==> config.mk <==
export PLATFORM = ihp-sg13g2
export DESIGN_NAME = multicycle_control
export DESIGN_NICKNAME = d
export VERILOG_FILES = /design/src/rtl/multicycle_control_pkg.sv /design/src/rtl/mc_opcode_decode.sv /design/src/rtl/multicycle_control.sv
export SDC_FILE = /design/constraint.sdc
export NUM_CORES = 1
export LEC_CHECK = 0
export BUFFER_PORTS_ARGS = -buffer_cell sg13g2_buf_2
export CORE_MARGIN = 25
export CORE_UTILIZATION = 40
export DETAILED_ROUTE_END_ITERATION = 16
export PLACE_DENSITY = 0.62
export SKIP_CTS_REPAIR_TIMING = 1
export SLEW_MARGIN = 20
export SYNTH_ARGS = -nofsm -noshare
export SYNTH_HDL_FRONTEND = slang
export SYNTH_SLANG_ARGS = --single-unit
==> constraint.sdc <==
create_clock -name clk -period 2.5 [get_ports clk]
set_input_delay 0.625 -clock clk [delete_from_list [all_inputs] [get_ports clk]]
set_output_delay 0.625 -clock clk [all_outputs]
set_load 0.02 [all_outputs]
==> src/rtl/multicycle_control_pkg.sv <==
`default_nettype none
// ============================================================================
//  Module      : multicycle_control_pkg
//  Description : Shared definitions for the multicycle controller: FSM state
//                codes, instruction opcodes and ALUOp encodings.
//  Revision    : 1.0 - initial release
// ============================================================================
package multicycle_control_pkg;

    // State codes double as the 4-bit debug State output, so the values are
    // fixed. Codes 12..15 are unused and recover to FETCH.
    typedef enum logic [3:0] {
        S_FETCH     = 4'd0,
        S_DECODE    = 4'd1,
        S_MEM_ADDR  = 4'd2,
        S_MEM_READ  = 4'd3,
        S_MEM_WB    = 4'd4,
        S_MEM_WRITE = 4'd5,
        S_R_EXEC    = 4'd6,
        S_R_WB      = 4'd7,
        S_BRANCH    = 4'd8,
        S_JUMP      = 4'd9,
        S_I_EXEC    = 4'd10,
        S_I_WB      = 4'd11
    } state_t;

    // Opcodes (IR[31:26])
    localparam logic [5:0] c_OP_R    = 6'b000000;
    localparam logic [5:0] c_OP_LW   = 6'b100011;
    localparam logic [5:0] c_OP_SW   = 6'b101011;
    localparam logic [5:0] c_OP_BEQ  = 6'b000100;
    localparam logic [5:0] c_OP_BNE  = 6'b000101;
    localparam logic [5:0] c_OP_J    = 6'b000010;
    localparam logic [5:0] c_OP_ADDI = 6'b001000;
    localparam logic [5:0] c_OP_ORI  = 6'b001101;

    // ALUOp encodings; RTYPE defers to the funct field in the ALU control.
    localparam logic [2:0] c_ALUOP_NONE  = 3'b000;
    localparam logic [2:0] c_ALUOP_SUB   = 3'b001;
    localparam logic [2:0] c_ALUOP_ADD   = 3'b100;
    localparam logic [2:0] c_ALUOP_OR    = 3'b101;
    localparam logic [2:0] c_ALUOP_RTYPE = 3'b111;

endpackage
`default_nettype wire

==> src/rtl/mc_opcode_decode.sv <==
`default_nettype none
// ============================================================================
//  Module      : mc_opcode_decode
//  Description : Combinational map from instruction opcode to the state that
//                follows DECODE, plus an illegal-opcode flag.
//  Ports       : opcode     - IR[31:26]
//                next_state - successor of DECODE
//                illegal    - opcode is not supported (next_state = FETCH)
//  Revision    : 1.0 - initial release
// ============================================================================
module mc_opcode_decode
    import multicycle_control_pkg::*;
(
    input  logic [5:0] opcode,
    output state_t     next_state,
    output logic       illegal
);

    always_comb begin
        next_state = S_FETCH;
        illegal    = 1'b0;
        case (opcode)
            c_OP_R:             next_state = S_R_EXEC;
            c_OP_LW, c_OP_SW:   next_state = S_MEM_ADDR;
            c_OP_BEQ, c_OP_BNE: next_state = S_BRANCH;
            c_OP_J:             next_state = S_JUMP;
            c_OP_ADDI, c_OP_ORI: next_state = S_I_EXEC;
            default:            illegal    = 1'b1;
        endcase
    end

endmodule
`default_nettype wire

==> src/rtl/multicycle_control.sv <==
`default_nettype none
// ============================================================================
//  Module      : multicycle_control
//  Description : Moore-style control FSM for a multicycle MIPS-like datapath.
//  Ports       : clk, reset (async, active low)
//                Opcode   - IR[31:26], sampled in DECODE
//                Zero     - ALU zero flag, used in BRANCH
//                MemReady - memory handshake, access completes when 1
//                PCWrite, IorD, MemRead, MemWrite, IRWrite, MemtoReg, RegDst,
//                RegWrite, ALUSrcA, ALUSrcB[1:0], PCSource[1:0], ALUOp[2:0]
//                           - datapath controls
//                State[3:0] - current state (debug)
//                IllegalOp  - pulses in DECODE for an unsupported opcode
//  Parameters  : MEM_WAIT_EN - 1: memory states wait for MemReady,
//                              0: MemReady is treated as always 1
//  Revision    : 1.0 - initial release
// ============================================================================
module multicycle_control
    import multicycle_control_pkg::*;
#(
    parameter int unsigned MEM_WAIT_EN = 1
) (
    input  logic       clk,
    input  logic       reset,
    input  logic [5:0] Opcode,
    input  logic       Zero,
    input  logic       MemReady,
    output logic       PCWrite,
    output logic       IorD,
    output logic       MemRead,
    output logic       MemWrite,
    output logic       IRWrite,
    output logic       MemtoReg,
    output logic       RegDst,
    output logic       RegWrite,
    output logic       ALUSrcA,
    output logic [1:0] ALUSrcB,
    output logic [1:0] PCSource,
    output logic [2:0] ALUOp,
    output logic [3:0] State,
    output logic       IllegalOp
);

    state_t     r_state;
    logic [5:0] r_opcode;
    state_t     w_dec_next;
    logic       w_dec_illegal;
    logic       w_ready;

    assign w_ready = (MEM_WAIT_EN != 0) ? MemReady : 1'b1;

    mc_opcode_decode u_decode (
        .opcode     (Opcode),
        .next_state (w_dec_next),
        .illegal    (w_dec_illegal)
    );

    // State register. The opcode is captured on the DECODE edge so that the
    // execute/memory states are immune to IR changes after decode.
    always_ff @(posedge clk or negedge reset) begin
        if (!reset) begin
            r_state  <= S_FETCH;
            r_opcode <= '0;
        end else begin
            case (r_state)
                S_FETCH:     if (w_ready) r_state <= S_DECODE;
                S_DECODE: begin
                    r_state  <= w_dec_next;
                    r_opcode <= Opcode;
                end
                S_MEM_ADDR:  r_state <= (r_opcode == c_OP_LW) ? S_MEM_READ : S_MEM_WRITE;
                S_MEM_READ:  if (w_ready) r_state <= S_MEM_WB;
                S_MEM_WRITE: if (w_ready) r_state <= S_FETCH;
                S_R_EXEC:    r_state <= S_R_WB;
                S_I_EXEC:    r_state <= S_I_WB;
                default:     r_state <= S_FETCH;
            endcase
        end
    end

    assign State = r_state;

    // Output decode from the registered state. The only input terms are the
    // strobes qualified by MemReady/Zero and the DECODE illegal flag.
    always_comb begin
        PCWrite   = 1'b0;
        IorD      = 1'b0;
        MemRead   = 1'b0;
        MemWrite  = 1'b0;
        IRWrite   = 1'b0;
        MemtoReg  = 1'b0;
        RegDst    = 1'b0;
        RegWrite  = 1'b0;
        ALUSrcA   = 1'b0;
        ALUSrcB   = 2'b00;
        PCSource  = 2'b00;
        ALUOp     = c_ALUOP_NONE;
        IllegalOp = 1'b0;
        case (r_state)
            S_FETCH: begin
                MemRead = 1'b1;
                ALUSrcB = 2'b01;
                ALUOp   = c_ALUOP_ADD;
                IRWrite = w_ready;
                PCWrite = w_ready;
            end
            S_DECODE: begin
                ALUSrcB   = 2'b11;
                ALUOp     = c_ALUOP_ADD;
                IllegalOp = w_dec_illegal;
            end
            S_MEM_ADDR: begin
                ALUSrcA = 1'b1;
                ALUSrcB = 2'b10;
                ALUOp   = c_ALUOP_ADD;
            end
            S_MEM_READ: begin
                MemRead = 1'b1;
                IorD    = 1'b1;
            end
            S_MEM_WB: begin
                RegWrite = 1'b1;
                MemtoReg = 1'b1;
            end
            S_MEM_WRITE: begin
                IorD     = 1'b1;
                MemWrite = 1'b1;
            end
            S_R_EXEC: begin
                ALUSrcA = 1'b1;
                ALUOp   = c_ALUOP_RTYPE;
            end
            S_R_WB: begin
                RegWrite = 1'b1;
                RegDst   = 1'b1;
            end
            S_I_EXEC: begin
                ALUSrcA = 1'b1;
                ALUSrcB = 2'b10;
                ALUOp   = (r_opcode == c_OP_ORI) ? c_ALUOP_OR : c_ALUOP_ADD;
            end
            S_I_WB: begin
                RegWrite = 1'b1;
            end
            S_BRANCH: begin
                ALUSrcA  = 1'b1;
                ALUOp    = c_ALUOP_SUB;
                PCSource = 2'b01;
                PCWrite  = (r_opcode == c_OP_BNE) ? ~Zero : Zero;
            end
            S_JUMP: begin
                PCSource = 2'b10;
                PCWrite  = 1'b1;
            end
            default: ;
        endcase
    end

endmodule
`default_nettype wire

==> ihp-sg13g2_excerpts/config.mk <==
# Some lines of ihp-sg13g2/config.mk
# The design's config.mk overrides what is set with ?=.
export DONT_USE_CELLS += \
sg13g2_lgcp_1 \
sg13g2_sighold \
sg13g2_slgcp_1 \
sg13g2_dfrbp_2
export IO_PLACER_V ?= Metal2
export IO_PLACER_H ?= Metal3
export CORE_MARGIN ?= 17.5
export PLACE_DENSITY ?= 0.65
export MIN_ROUTING_LAYER    ?= Metal2
export MAX_ROUTING_LAYER    ?= Metal5
==> ihp-sg13g2_excerpts/tech.lef <==
# Some lines of ihp-sg13g2/lef/sg13g2_tech.lef
LAYER Metal2
  TYPE ROUTING ;
  DIRECTION VERTICAL ;
  PITCH 0.48 ;
  WIDTH 0.20 ;
END Metal2
LAYER Metal3
  TYPE ROUTING ;
  DIRECTION HORIZONTAL ;
  PITCH 0.42 ;
  WIDTH 0.20 ;
END Metal3
LAYER Metal4
  TYPE ROUTING ;
  DIRECTION VERTICAL ;
  PITCH 0.48 ;
  WIDTH 0.20 ;
END Metal4
LAYER Metal5
  TYPE ROUTING ;
  DIRECTION HORIZONTAL ;
  PITCH 0.42 ;
  WIDTH 0.20 ;
END Metal5
# Some lines of ihp-sg13g2/lef/sg13g2_stdcell.lef
SITE CoreSite
  CLASS CORE ;
  SIZE 0.48 BY 3.78 ;
END CoreSite
==> ihp-sg13g2_excerpts/setRC.tcl <==
# Some lines of ihp-sg13g2/setRC.tcl
# kohm/um and pF/um, for estimates until the routed wires are extracted.
set_layer_rc -layer Metal2 -resistance 2.53519E-03 -capacitance 1.69121E-04
set_layer_rc -layer Metal3 -resistance 1.54329E-03 -capacitance 1.82832E-04
set_layer_rc -layer Metal4 -resistance 6.31424E-04 -capacitance 1.66454E-04
set_layer_rc -layer Metal5 -resistance 6.84051E-04 -capacitance 8.57431E-05
set_wire_rc -signal -resistance 2.07259E-03 -capacitance 1.73072E-04
set_wire_rc -clock -resistance 2.48603E-03 -capacitance 1.44812E-04
==> ihp-sg13g2_excerpts/cells.lib <==
/* Parts of the Liberty data used for synthesis and timing (excerpt, values as in the source). It
   holds, for a selection of cell families, the type with the most total area after synthesis of run
   1. It also covers part of the worst setup path after synthesis of run 1. Delay tables are given
   for some arcs of that path, cut to the rows and columns near its slews and loads. Where several
   tables fit an arc's edges, the slowest sets its delay; tables that set no delay on this path are
   left out. Further tables are examples, with their first few index points only. Other cells,
   attributes and tables are omitted. */
/* ihp-sg13g2/lib/sg13g2_stdcell_typ_1p20V_25C.lib */
library (sg13g2_stdcell_typ_1p20V_25C) {
  delay_model : table_lookup;
  capacitive_load_unit (1,pf);
  leakage_power_unit : "1pW";
  time_unit : "1ns";
  voltage_unit : "1V";
  input_threshold_pct_fall : 50;
  input_threshold_pct_rise : 50;
  nom_temperature : 25;
  nom_voltage : 1.2;
  output_threshold_pct_fall : 50;
  output_threshold_pct_rise : 50;
  slew_lower_threshold_pct_fall : 20;
  slew_lower_threshold_pct_rise : 20;
  slew_upper_threshold_pct_fall : 80;
  slew_upper_threshold_pct_rise : 80;
  operating_conditions (sg13g2_stdcell_typ_1p20V_25C) {
    process : 1;
    temperature : 25;
    voltage : 1.2;
  }
  power_lut_template (POWER_7x7ds1) {
    variable_1 : input_transition_time;
    variable_2 : total_output_net_capacitance;
  }
  lu_table_template (TIMING_DELAY_7x7ds1) {
    variable_1 : input_net_transition;
    variable_2 : total_output_net_capacitance;
  }
  power_lut_template (passive_POWER_7x1ds1) {
    variable_1 : input_transition_time;
  }
  cell (sg13g2_a21o_1) {
    area : 12.7008;
    pin (X) {
      direction : "output";
      function : "((A1*A2)+B1)";
      timing () {
        related_pin : "A1";
        timing_sense : positive_unate;
        timing_type : combinational;
        when : "!B1";
        cell_rise (TIMING_DELAY_7x7ds1) {
          index_1 ("0.0186, 0.0966");
          index_2 ("0.001, 0.0234");
          values ( \
            "0.0807687, 0.15146", \
            "0.116643, 0.187459" \
          );
        }
      }
    }
    pin (A1) {
      direction : "input";
      capacitance : 0.00271758;
      rise_capacitance : 0.00270998;
      fall_capacitance : 0.00272519;
    }
    pin (A2) {
      direction : "input";
      capacitance : 0.00280734;
      rise_capacitance : 0.00285139;
      fall_capacitance : 0.00276328;
    }
    pin (B1) {
      direction : "input";
      capacitance : 0.00263163;
      rise_capacitance : 0.00269596;
      fall_capacitance : 0.00256731;
    }
  }
  cell (sg13g2_a21oi_1) {
    area : 9.072;
    cell_leakage_power : 114.477;
    pin (Y) {
      direction : "output";
      function : "!((A1*A2)+B1)";
    }
    pin (A1) {
      direction : "input";
      capacitance : 0.00301392;
      rise_capacitance : 0.00298592;
      fall_capacitance : 0.00304192;
    }
    pin (A2) {
      direction : "input";
      capacitance : 0.00304949;
      rise_capacitance : 0.00309582;
      fall_capacitance : 0.00300316;
    }
    pin (B1) {
      direction : "input";
      capacitance : 0.00287829;
      rise_capacitance : 0.0029488;
      fall_capacitance : 0.00280779;
    }
  }
  cell (sg13g2_and2_1) {
    area : 9.072;
    pin (X) {
      direction : "output";
      function : "(A*B)";
      timing () {
        related_pin : "A";
        timing_sense : positive_unate;
        timing_type : combinational;
        cell_rise (TIMING_DELAY_7x7ds1) {
          index_1 ("0.0186, 0.0966, 0.174");
          index_2 ("0.001, 0.0234");
          values ( \
            "0.0662975, 0.135082", \
            "0.0984872, 0.168245", \
            "0.119611, 0.190195" \
          );
        }
      }
    }
    pin (A) {
      direction : "input";
      capacitance : 0.00254256;
      rise_capacitance : 0.00254437;
      fall_capacitance : 0.00254074;
    }
    pin (B) {
      direction : "input";
      capacitance : 0.00253612;
      rise_capacitance : 0.0025895;
      fall_capacitance : 0.00248274;
    }
  }
  cell (sg13g2_and3_1) {
    area : 12.7008;
    pin (X) {
      direction : "output";
      function : "(A*B*C)";
      timing () {
        related_pin : "C";
        timing_sense : positive_unate;
        timing_type : combinational;
        cell_fall (TIMING_DELAY_7x7ds1) {
          index_1 ("0.0186, 0.0966");
          index_2 ("0.001, 0.0234");
          values ( \
            "0.0691248, 0.127808", \
            "0.107598, 0.167" \
          );
        }
      }
    }
    pin (A) {
      direction : "input";
      capacitance : 0.00253572;
      rise_capacitance : 0.0025286;
      fall_capacitance : 0.00254283;
    }
    pin (B) {
      direction : "input";
      capacitance : 0.00251441;
      rise_capacitance : 0.00255653;
      fall_capacitance : 0.00247229;
    }
    pin (C) {
      direction : "input";
      capacitance : 0.00252248;
      rise_capacitance : 0.00257661;
      fall_capacitance : 0.00246835;
    }
  }
  cell (sg13g2_dfrbpq_1) {
    area : 48.9888;
    cell_leakage_power : 510.516;
    pin (Q) {
      direction : "output";
      function : "IQ";
    }
    pin (CLK) {
      direction : "input";
      capacitance : 0.00276968;
      rise_capacitance : 0.00296935;
      fall_capacitance : 0.00253673;
      internal_power () {
        rise_power (passive_POWER_7x1ds1) {
          index_1 ("0.0186, 0.0966");
          values ( \
            "0.0110468, 0.0106605" \
          );
        }
      }
    }
    pin (D) {
      direction : "input";
      capacitance : 0.00141962;
      rise_capacitance : 0.00140953;
      fall_capacitance : 0.00142972;
    }
    pin (RESET_B) {
      direction : "input";
      capacitance : 0.00508666;
      rise_capacitance : 0.00509659;
      fall_capacitance : 0.00507838;
    }
    ff (IQ,IQN) {
      clear : "RESET_B'";
      clocked_on : "CLK";
      next_state : "D";
    }
  }
  cell (sg13g2_o21ai_1) {
    area : 9.072;
    cell_leakage_power : 126.64;
    pin (Y) {
      direction : "output";
      function : "!((A1+A2)*B1)";
      timing () {
        related_pin : "A2";
        timing_sense : negative_unate;
        timing_type : combinational;
        cell_rise (TIMING_DELAY_7x7ds1) {
          index_1 ("0.0186, 0.0966");
          index_2 ("0.001, 0.0234");
          values ( \
            "0.0584838, 0.216364", \
            "0.0878974, 0.251992" \
          );
        }
      }
      internal_power () {
        related_pin : "B1";
        rise_power (POWER_7x7ds1) {
          index_1 ("0.0186, 0.0966");
          index_2 ("0.001, 0.0234");
          values ( \
            "0.00172614, 0.00224959", \
            "0.00156982, 0.00200902" \
          );
        }
      }
    }
    pin (A1) {
      direction : "input";
      capacitance : 0.00337155;
      rise_capacitance : 0.00346418;
      fall_capacitance : 0.00327892;
    }
    pin (A2) {
      direction : "input";
      capacitance : 0.0033406;
      rise_capacitance : 0.00352754;
      fall_capacitance : 0.00315366;
    }
    pin (B1) {
      direction : "input";
      capacitance : 0.00320963;
      rise_capacitance : 0.00329962;
      fall_capacitance : 0.00311964;
    }
  }
}
**Use of the excerpt's cells after synthesis of run 1**

Cells by type:

| cell | number | area of all instances (um^2) |
|---|---|---|
| dfrbpq_1 | 10 | 489.9 |
| o21ai_1 | 13 | 117.9 |
| a21oi_1 | 10 | 90.7 |
| a21o_1 | 3 | 38.1 |
| and3_1 | 2 | 25.4 |
| and2_1 | 1 | 9.1 |
| other types (27) | 74 | 814.6 |
| total | 113 | 1,585.7 |

**Slew, load and delay along the worst setup path after synthesis of run 1**

Ideal clock, no wire load.

- Path kind: in2out
- Input arrival: 0.6250 ns

Arcs:

| cell | timing arc | transitions | slew at the input (ns) | load (pF) | arc delay (ns) |
|---|---|---|---|---|---|
| and3_1 | C -> X | fall -> fall | 0.0000 | 0.0032 | 0.0656 |
| o21ai_1 | A2 -> Y | fall -> rise | 0.0226 | 0.0027 | 0.0721 |
| a21o_1 | A1 -> X | rise -> rise | 0.0646 | 0.0060 | 0.1178 |
| and2_1 | A -> X | rise -> rise | 0.0407 | 0.0200 | 0.1340 |

- Data arrival time: 1.0144 ns
- Data required time: 1.8750 ns
- Slack: 0.8606 ns

==> results.txt, run 1 <==
CTS tree -> built
Core ar. -> 3770 µm²
Grt ovf -> 0
CP max FO -> 5
Relative slew slack -> 91.9%
GP Congestion -> 0.478
Metal2 Wirelength -> 1930 µm
Combinational share of power -> 30.7%
Mapped Cells -> 113
Antenna viol nets, final -> 0
HPWL after detailed placement -> 3000 µm
Main synth FF type -> dfrbpq_1
Die Area -> 12800 µm²
Post-route DRC -> 0
Vias in the first global route -> 912
Final Total Pwr -> 0.503 mW
Syn Nets -> 123
Sequential cell fraction of total power -> 57.7%
Synth top cells by count -> 13 x o21ai_1, 10 x a21oi_1, 10 x dfrbpq_1
Cell repeated most along the worst path -> buf_2
Final std cell area, no fill -> 1870 µm²
Area grow syn2layout -> 17.6%
Hold Violations, Final -> 0
CP Data Required Time -> 1.88 ns
CP endpoint kind -> output port
Drt pass-1 iters -> 4
Largest net degree at the start of global routing -> 9
Yosys warnings -> 1
Share of Yosys cell area claimed by the top area cell type -> 30.9%
Avg Inst Size Synth -> 14.0 µm²
Clock transition at the registers of the reported paths -> 0.06 ns
IO Port Bufs -> 30
Worst Max-Slew Pin Slew -> 0.202 ns
# fillers -> 250
WL Metal3 -> 1550 µm
Share of layout cells above drive strength 1 -> 28.5%
Clk_skew -> 0.00365 ns
Cell family with the largest share of critical-path delay -> compound AO/OA/AOI/OAI gates
Die Width -> 113 µm
Final wirelength -> 3600 µm
Maximum achievable frequency -> 542 MHz
Metal4 wire length -> 118 µm
P_int -> 0.361 mW
Placed insts -> 148
Tot GR Track Use -> 4.08%
Max-fanout violation count -> 0
Count leader, synth -> o21ai_1
Detail-routed via count per cell -> 6.08
FP Rows -> 16
Switch Pwr -> 0.142 mW
Synth Register Bits -> 10
Startpoint Class -> primary input
Final setup viols -> 0
Drt wl/cell -> 23.8 µm
DP Area -> 1840 µm²
Crit path largest cell delay -> 0.14 ns
Leakage -> 124 nW
Max clock buf depth -> 2
Area contributors post-synth -> dfrbpq_1 31%, o21ai_1 7.4%, a21oi_1 5.7%
Final Max Slew Viols -> 0
Minimum hold slack -> 0.323 ns
Crit path kind -> primary input to output port
Place WS -> 0.659 ns
Layout Utilization -> 49.4%
First DRT Iteration DRCs -> 81
Synthesized cell area -> 1590 µm²
Ports -> 31
Vias -> 918
Setup TNS -> 0 ns
Unrepaired setup endpoints after global routing -> false
Antenna cells -> 0
Nets -> 163
Power share of the clock group -> 11.5%
TritonCTS buffer count -> 3
Status -> finished clean
HP Class -> flop to flop
Synth cell types -> 33
Worst Slack Setup Final -> 0.655 ns
CTS Root Cell -> buf_2
Crit-path slowest cell -> a21o_1
Power per Cell Area -> 270 nW/µm²
Total of max-cap violations -> 0
Area occupied by multi-input gates -> 974 µm²
CP cell instances -> buf_2 > and3_1 > o21ai_1 > a21o_1 > and2_1 > buf_2
Antenna violations before repair -> 0
Tap Cells -> 0
First-pass GRT wire length -> 5700 µm
Yosys top cell by area -> dfrbpq_1
Bufs and invs on worst path -> 2
Register area -> 490 µm²
Worst VDD drop -> 1.85 mV
Worst EP arrival -> 1.22 ns
Cell Count, Final, Fillers Out -> 151
Tcrit/Tclk final -> 73.8%
Worst skew pair latency -> 0.16 ns
Fin crit period -> 1.85 ns
Die Y -> 113 µm
Sw Share -> 28.2%
Max H-tree Level -> 1
Post-synthesis sequential area ratio -> 30.9%
CTS Sinks -> 10
Initial core utilization -> 42.0%
[registers in the layout, indices dropped and copies added, names as in the netlist]
register,count
State,4
r_opcode,6
[kinds of logic after synthesis]
family	after synthesis	synth area share, %
mux	4	4.58
buf+inv	10	7.67
flops	10	30.9
simple gates	57	36.3
compound gates	29	17.8
xor+xnor	3	2.75
[final cells by class]
type                    count  area share [%]
multi-input cells          93            52.2
flip-flops and latches     10            26.3
repair buffers             41            18.9
clock buffers               3            1.46
inverters                   4            1.17
[final timing paths]
check	endpoint	cells past startpoint	slack, ns	start
min	r_opcode[4]	1	0.32	r_opcode[4]
max in group asynchronous	State[1]	2	1.57	reset
max reg2reg	r_opcode[3]	6	1.29	State[1]
min reg2reg	r_opcode[4]	1	0.32	r_opcode[4]
min in group asynchronous	State[3]	1	0.66	reset
max	IllegalOp	6	0.65	Opcode[3]
[cells in the final DEF (no fill, tap or decap)]
master	count
nor2_2	2
xnor2_1	1
nand4_1	1
a22oi_1	2
o21ai_1	13
nand2_1	8
a21o_1	3
nand3_1	3
nor4_2	2
a21oi_2	1
xor2_1	2
or3_1	1
or2_1	2
or4_1	2
buf_1	11
a21oi_1	10
nand2b_2	1
nor3_2	2
and2_1	1
nor2b_1	4
mux2_1	4
inv_1	4
nor4_1	2
nor3_1	8
nor2b_2	1
buf_2	33
and3_1	2
dfrbpq_1	10
nand2b_1	3
nor2_1	9
nand3b_1	2
nand2_2	1
[routing by layer]
layer | up-vias | track usage (%) | part of all wire (%)
Metal1 | 484 | - | -
Metal2 | 404 | 10.6 | 54
Metal3 | 30 | 6.21 | 43
Metal4 | 0 | 0 | 3.3
Metal5 | - | 0 | 0
[power by group through the flow]
| stage | Combinational, mW | Clock [mW] | Sequential, mW |
|---|---|---|---|
| 2_1_floorplan | 0.105 | 0 | 0.292 |
| 3_3_place_gp | 0.155 | 0 | 0.293 |
| 3_5_place_dp | 0.155 | 0 | 0.295 |
| 4_1_cts | 0.156 | 0.0596 | 0.290 |
| 5_1_grt | 0.171 | 0.0659 | 0.294 |
| 6_report | 0.155 | 0.0580 | 0.290 |
(Power assumes the default switching activity.)
==> inputs of run 2 (changes only) <==
PLACE_DENSITY = 0.64   (was 0.62)
clock period = 1.67 ns   (was 2.5 ns; I/O delays follow)
==> results.txt, run 2 (synthesis gave the netlist of run 1 again) <==
CTS tree -> built
CP cell instances -> buf_1 > xor2_1 > and3_1 > buf_2
CP endpoint kind -> output port
Power per Cell Area -> 407 nW/µm² (+51%)
Cell Count, Final, Fillers Out -> 150 (-0.66%)
Nets -> 162 (-0.61%)
Worst skew pair latency -> 0.17 ns (about the same)
Minimum hold slack -> 0.320 ns (-0.00336 ns)
Initial core utilization -> 42.0% (unchanged)
R2R Setup Slk -> 0.46 ns (-0.83 ns)
Antenna cells -> 0 (unchanged)
Worst R2R End -> State[2]
FP Rows -> 16 (unchanged)
Core ar. -> 3770 µm² (unchanged)
Most common cell after layout, fill and taps aside -> buf_2
Place WS -> 0.234 ns (-0.425 ns)
Most frequent cells in the layout -> 34 x buf_2, 13 x o21ai_1, 10 x dfrbpq_1, 10 x a21oi_1
Tot GR Track Use -> 4.33% (+0.25 points)
CP Data Required Time -> 1.25 ns (-0.63 ns)
CTS Root Cell -> buf_2
Die Width -> 113 µm (unchanged)
Maximum achievable frequency -> 659 MHz
Startpoint Class -> flop
Crit path kind -> flop to output port
Post-route DRC -> 0 (unchanged)
Worst EP arrival -> 1.10 ns (-0.12 ns)
Die Area -> 12800 µm² (unchanged)
Placed insts -> 147 (-0.68%)
Max-fanout violation count -> 0 (unchanged)
Unrepaired setup endpoints after global routing -> false
First-pass GRT wire length -> 6160 µm (+8.1%)
Worst VDD drop -> 4.07 mV (+120%)
Die Y -> 113 µm (unchanged)
Worst Max-Slew Pin Slew -> 0.251 ns (+0.0485 ns)
GP Congestion -> 0.501 (+4.7%)
TritonCTS buffer count -> 3 (unchanged)
Crit path largest cell delay -> 0.28 ns (+0.14 ns)
Worst r2r src -> State[1]
Most flops, register -> r_opcode
Area grow syn2layout -> 17.3%
Ports -> 31 (unchanged)
CP max FO -> 8 (+3)
HPWL after detailed placement -> 3090 µm (+3.2%)
Drt wl/cell -> 25.2 µm (+5.6%)
Critical path launch point -> State[1]
Worst Slack Setup Final -> 0.153 ns (-0.502 ns)
Final wirelength -> 3780 µm (+4.9%)
CTS Sinks -> 10 (unchanged)
Hold Violations, Final -> 0 (unchanged)
HP Class -> flop to flop
Final Max Slew Viols -> 0 (unchanged)
Bufs and invs on worst path -> 2 (unchanged)
Largest register FFs -> 6 (unchanged)
Crit path capture -> IorD
Leakage -> 124 nW (+0.30%)
IO Port Bufs -> 30 (unchanged)
Max H-tree Level -> 1 (unchanged)
Clk_skew -> 0.00699 ns (+0.00334 ns)
Share of layout cells above drive strength 1 -> 29.3% (+0.86 points)
Antenna violations before repair -> 0 (unchanged)
Grt ovf -> 0 (unchanged)
R2R depth -> 6 (unchanged)
Largest net degree at the start of global routing -> 9 (unchanged)
Tap Cells -> 0 (unchanged)
Fin crit period -> 1.52 ns
Total of max-cap violations -> 0 (unchanged)
Relative slew slack -> 90.0% (-1.9 points)
Crit-path slowest cell -> dfrbpq_1
Detail-routed via count per cell -> 6.21 (+2.1%)
Vias in the first global route -> 964 (+5.7%)
Status -> finished clean
Setup TNS -> 0 ns (unchanged)
Antenna viol nets, final -> 0 (unchanged)
Vias -> 931 (+1.4%)
Layout Utilization -> 49.3% (-0.14 points)
Final setup viols -> 0 (unchanged)
Cell family with the largest share of critical-path delay -> buffers and inverters
First DRT Iteration DRCs -> 71 (-12%)
Drt pass-1 iters -> 6 (+2)
Tcrit/Tclk final -> 90.8%
Clock transition at the registers of the reported paths -> 0.07 ns (about the same)
Critical Path Stages -> 4 (-2)
Max clock buf depth -> 2 (unchanged)
run 2: cell count changes in the layout (fill, tap and decap cells not counted), sizes merged:
cell / delta
buf: -1
run 2: metrics by stage:
stage | power [mW] | instance area (µm²)
CTS | 0.759 | 1860
global placement | 0.670 | 1830
finish | 0.757 | 1860
global route | 0.802 | 1860
detailed placement | 0.674 | 1830
floorplan | 0.593 | 1590
run 2: area by class of cell:
| class | count | area (µm²) |
|---|---|---|
| Clock buffer | 3 | 27.2 |
| Fill cell | 246 | 1910 |
| Inverter | 4 | 21.8 |
| Multi-Input combinational cell | 93 | 974 |
| Sequential cell | 10 | 490 |
| Timing Repair Buffer | 40 | 347 |
run 2: how the worst min path moves through the flow:
| stage | start | end | slack (ns) | depth (start not counted) |
|---|---|---|---|---|
| floorplan | r_opcode[2] | r_opcode[2] | 0.28 | 2 |
| global placement | r_opcode[4] | r_opcode[4] | 0.31 | 1 |
| detailed placement | r_opcode[2] | r_opcode[2] | 0.31 | 2 |
| CTS | r_opcode[2] | r_opcode[2] | 0.32 | 2 |
| global route | r_opcode[4] | r_opcode[4] | 0.34 | 1 |
| finish | r_opcode[2] | r_opcode[2] | 0.32 | 2 |
run 2: power breakdown:
group          total, mW  switching (mW)  internal, mW
Combinational      0.232           0.128         0.104
Sequential         0.434          0.0344         0.400
Clock             0.0907          0.0547        0.0359
run 2: metal layers:
metal | GRT usage [%] | vias to the layer above | wire [µm]
Metal2 | 11.4 | 423 | 1980
Metal4 | 0 | 0 | 88
Metal5 | 0 | - | 0
Metal3 | 6.47 | 25 | 1710
Metal1 | - | 483 | -
run 2: tightest hold or removal path: cells and delay by family, from the launching register on:
kind	cells	cell delay (ns)
AND/OR/NAND/NOR	1	0.05
flip-flops	1	0.20
AO/OA/AOI/OAI	1	0.04
==> inputs of run 3 (changes only) <==
CELL_PAD_IN_SITES_DETAIL_PLACEMENT = 0   (was default)
CELL_PAD_IN_SITES_GLOBAL_PLACEMENT = 2   (was default)
CORE_UTILIZATION = 28   (was 40)
PLACE_DENSITY = 0.73   (was 0.64)
==> results.txt, run 3 (synthesis gave the netlist of run 1 again) <==
Drt wl/cell -> 25.4 µm (+0.93%)
IO Port Bufs -> 30 (unchanged)
Sw Share -> 27.2% (-1.5 points)
Final std cell area, no fill -> 1890 µm² (+1.8%)
Bufs and invs on worst path -> 1 (-1)
R2R Setup Slk -> 0.53 ns (+0.07 ns)
Switch Pwr -> 0.214 mW (-1.6%)
Register area -> 490 µm² (unchanged)
Tot GR Track Use -> 3.48% (-0.85 points)
Startpoint Class -> flop
First-pass GRT wire length -> 6150 µm (-0.24%)
Total of max-cap violations -> 0 (unchanged)
Hold Path Stages -> 2 (unchanged)
Final Total Pwr -> 0.787 mW (+3.9%)
Worst Max-Slew Pin Slew -> 0.232 ns (-0.0185 ns)
Antenna viol nets, final -> 0 (unchanged)
R2R depth -> 6 (unchanged)
Largest register FFs -> 6 (unchanged)
Most flops, register -> r_opcode
Vias -> 905 (-2.8%)
Unrepaired setup endpoints after global routing -> false
Sequential cell fraction of total power -> 55.8% (-1.6 points)
First DRT Iteration DRCs -> 65 (-8.5%)
Die Width -> 125 µm (+11%)
Worst R2R End -> State[2]
Crit path kind -> flop to output port
Final setup viols -> 0 (unchanged)
Cell family with the largest share of critical-path delay -> simple AND/OR/NAND/NOR gates
Maximum achievable frequency -> 671 MHz (+1.8%)
Max H-tree Level -> 1 (unchanged)
Share of layout cells above drive strength 1 -> 29.6% (+0.27 points)
Final wirelength -> 3860 µm (+2.3%)
Post-route DRC -> 0 (unchanged)
CP cell instances -> nand2b_2 > nor4_2 > xor2_1 > nor3_1 > nor4_2 > buf_2
CP Data Required Time -> 1.25 ns (about the same)
Crit path largest cell delay -> 0.18 ns (-0.10 ns)
Worst r2r src -> State[2]
Most frequent cells in the layout -> 32 x buf_2, 13 x o21ai_1, 10 x dfrbpq_1, 10 x a21oi_1, 10 x buf_1
Vias in the first global route -> 973 (+0.93%)
Nets -> 164 (+1.2%)
Max clock buf depth -> 2 (unchanged)
Most common cell after layout, fill and taps aside -> buf_2
Largest net degree at the start of global routing -> 9 (unchanged)
CTS tree -> built
FP Rows -> 19 (+3)
Combinational share of power -> 29.4% (-1.3 points)
Hold Crit Start -> r_opcode[2]
DP Area -> 1850 µm² (+0.89%)
Setup TNS -> 0 ns (unchanged)
Drt pass-1 iters -> 4 (-2)
Fin crit period -> 1.49 ns (-0.0266 ns)
Cell repeated most along the worst path -> nor4_2
Crit-path slowest cell -> dfrbpq_1
Initial core utilization -> 29.7% (-12 points)
Core ar. -> 5340 µm² (+42%)
Power per Cell Area -> 416 nW/µm² (+2.1%)
CP max FO -> 3 (-5)
Antenna violations before repair -> 0 (unchanged)
CTS Sinks -> 10 (unchanged)
Die Y -> 125 µm (+11%)
Detail-routed via count per cell -> 5.95 (-4.1%)
Power share of the clock group -> 14.8% (+2.8 points)
TritonCTS buffer count -> 3 (unchanged)
Max-fanout violation count -> 0 (unchanged)
Ports -> 31 (unchanged)
WHS Endpoint -> r_opcode[2]
# fillers -> 376 (+53%)
CP endpoint kind -> output port
CTS Root Cell -> buf_4
Tap Cells -> 0 (unchanged)
Clock transition at the registers of the reported paths -> 0.04 ns (-0.03 ns)
Worst EP arrival -> 1.07 ns (-0.03 ns)
Grt ovf -> 0 (unchanged)
Worst VDD drop -> 5.41 mV (+33%)
Clk_skew -> 0.000674 ns (-0.00632 ns)
Status -> finished clean
Relative slew slack -> 90.7% (+0.74 points)
HP Class -> flop to flop
Hold Violations, Final -> 0 (unchanged)
Worst skew pair latency -> 0.16 ns (about the same)
Final Max Slew Viols -> 0 (unchanged)
Area occupied by multi-input gates -> 974 µm² (unchanged)
HPWL after detailed placement -> 3310 µm (+7.0%)
Antenna cells -> 0 (unchanged)
Tcrit/Tclk final -> 89.3% (-1.6 points)
GP Congestion -> 0.496 (-1.0%)
Die Area -> 15700 µm² (+23%)
P_int -> 0.572 mW (+6.1%)
Leakage -> 221 nW (+78%)
Area grow syn2layout -> 19.3%
## run 3: metal layers
| layer | vias up | routed length [µm] | track usage, % |
|---|---|---|---|
| Metal1 | 487 | - | - |
| Metal2 | 405 | 2140 | 8.96 |
| Metal3 | 13 | 1690 | 5.38 |
| Metal4 | 0 | 25 | 0 |
| Metal5 | - | 0 | 0 |
## run 3: layout make-up
| cell class | count | share of cell area [%] |
|---|---|---|
| Clock buffer | 3 | 2.30 |
| Inverter | 4 | 1.15 |
| Multi-Input combinational cell | 93 | 51.5 |
| Sequential cell | 10 | 25.9 |
| Timing Repair Buffer | 42 | 19.2 |
## run 3: worst max path at each step
stage	startpoint	to	slack [ns]	depth (start not counted)
3_5_place_dp	Opcode[2]	IllegalOp	0.25	6
6_report	r_opcode[4]	PCWrite	0.18	6
2_1_floorplan	State[2]	RegWrite	0.29	4
5_1_grt	r_opcode[4]	PCWrite	0.06	6
4_1_cts	r_opcode[4]	PCWrite	0.15	6
3_3_place_gp	Opcode[2]	IllegalOp	0.27	6
## run 3: tightest hold or removal path, cell delays in order (launching register included)
cell and delay, ns:
dfrbpq_1 0.21, nand2_1 0.04, o21ai_1 0.04
## run 3: power groups by stage
stage,Combinational [mW],Sequential (mW),Clock [mW]
2_1_floorplan,0.157,0.437,0
3_3_place_gp,0.234,0.440,0
3_5_place_dp,0.235,0.443,0
4_1_cts,0.235,0.439,0.118
5_1_grt,0.260,0.446,0.127
6_report,0.231,0.439,0.117
## run 3: through the flow
stage / util, % / hold WS [ns] / std cells / setup slack [ns]
finish: 35.4 / 0.319 / 152 / 0.179
global route: 35.4 / 0.341 / 152 / 0.0644
CTS: 35.4 / 0.322 / 152 / 0.153
detailed placement: 34.6 / 0.309 / 149 / 0.253
global placement: 34.6 / 0.307 / 149 / 0.270
floorplan: - / 0.282 / 113 / 0.295
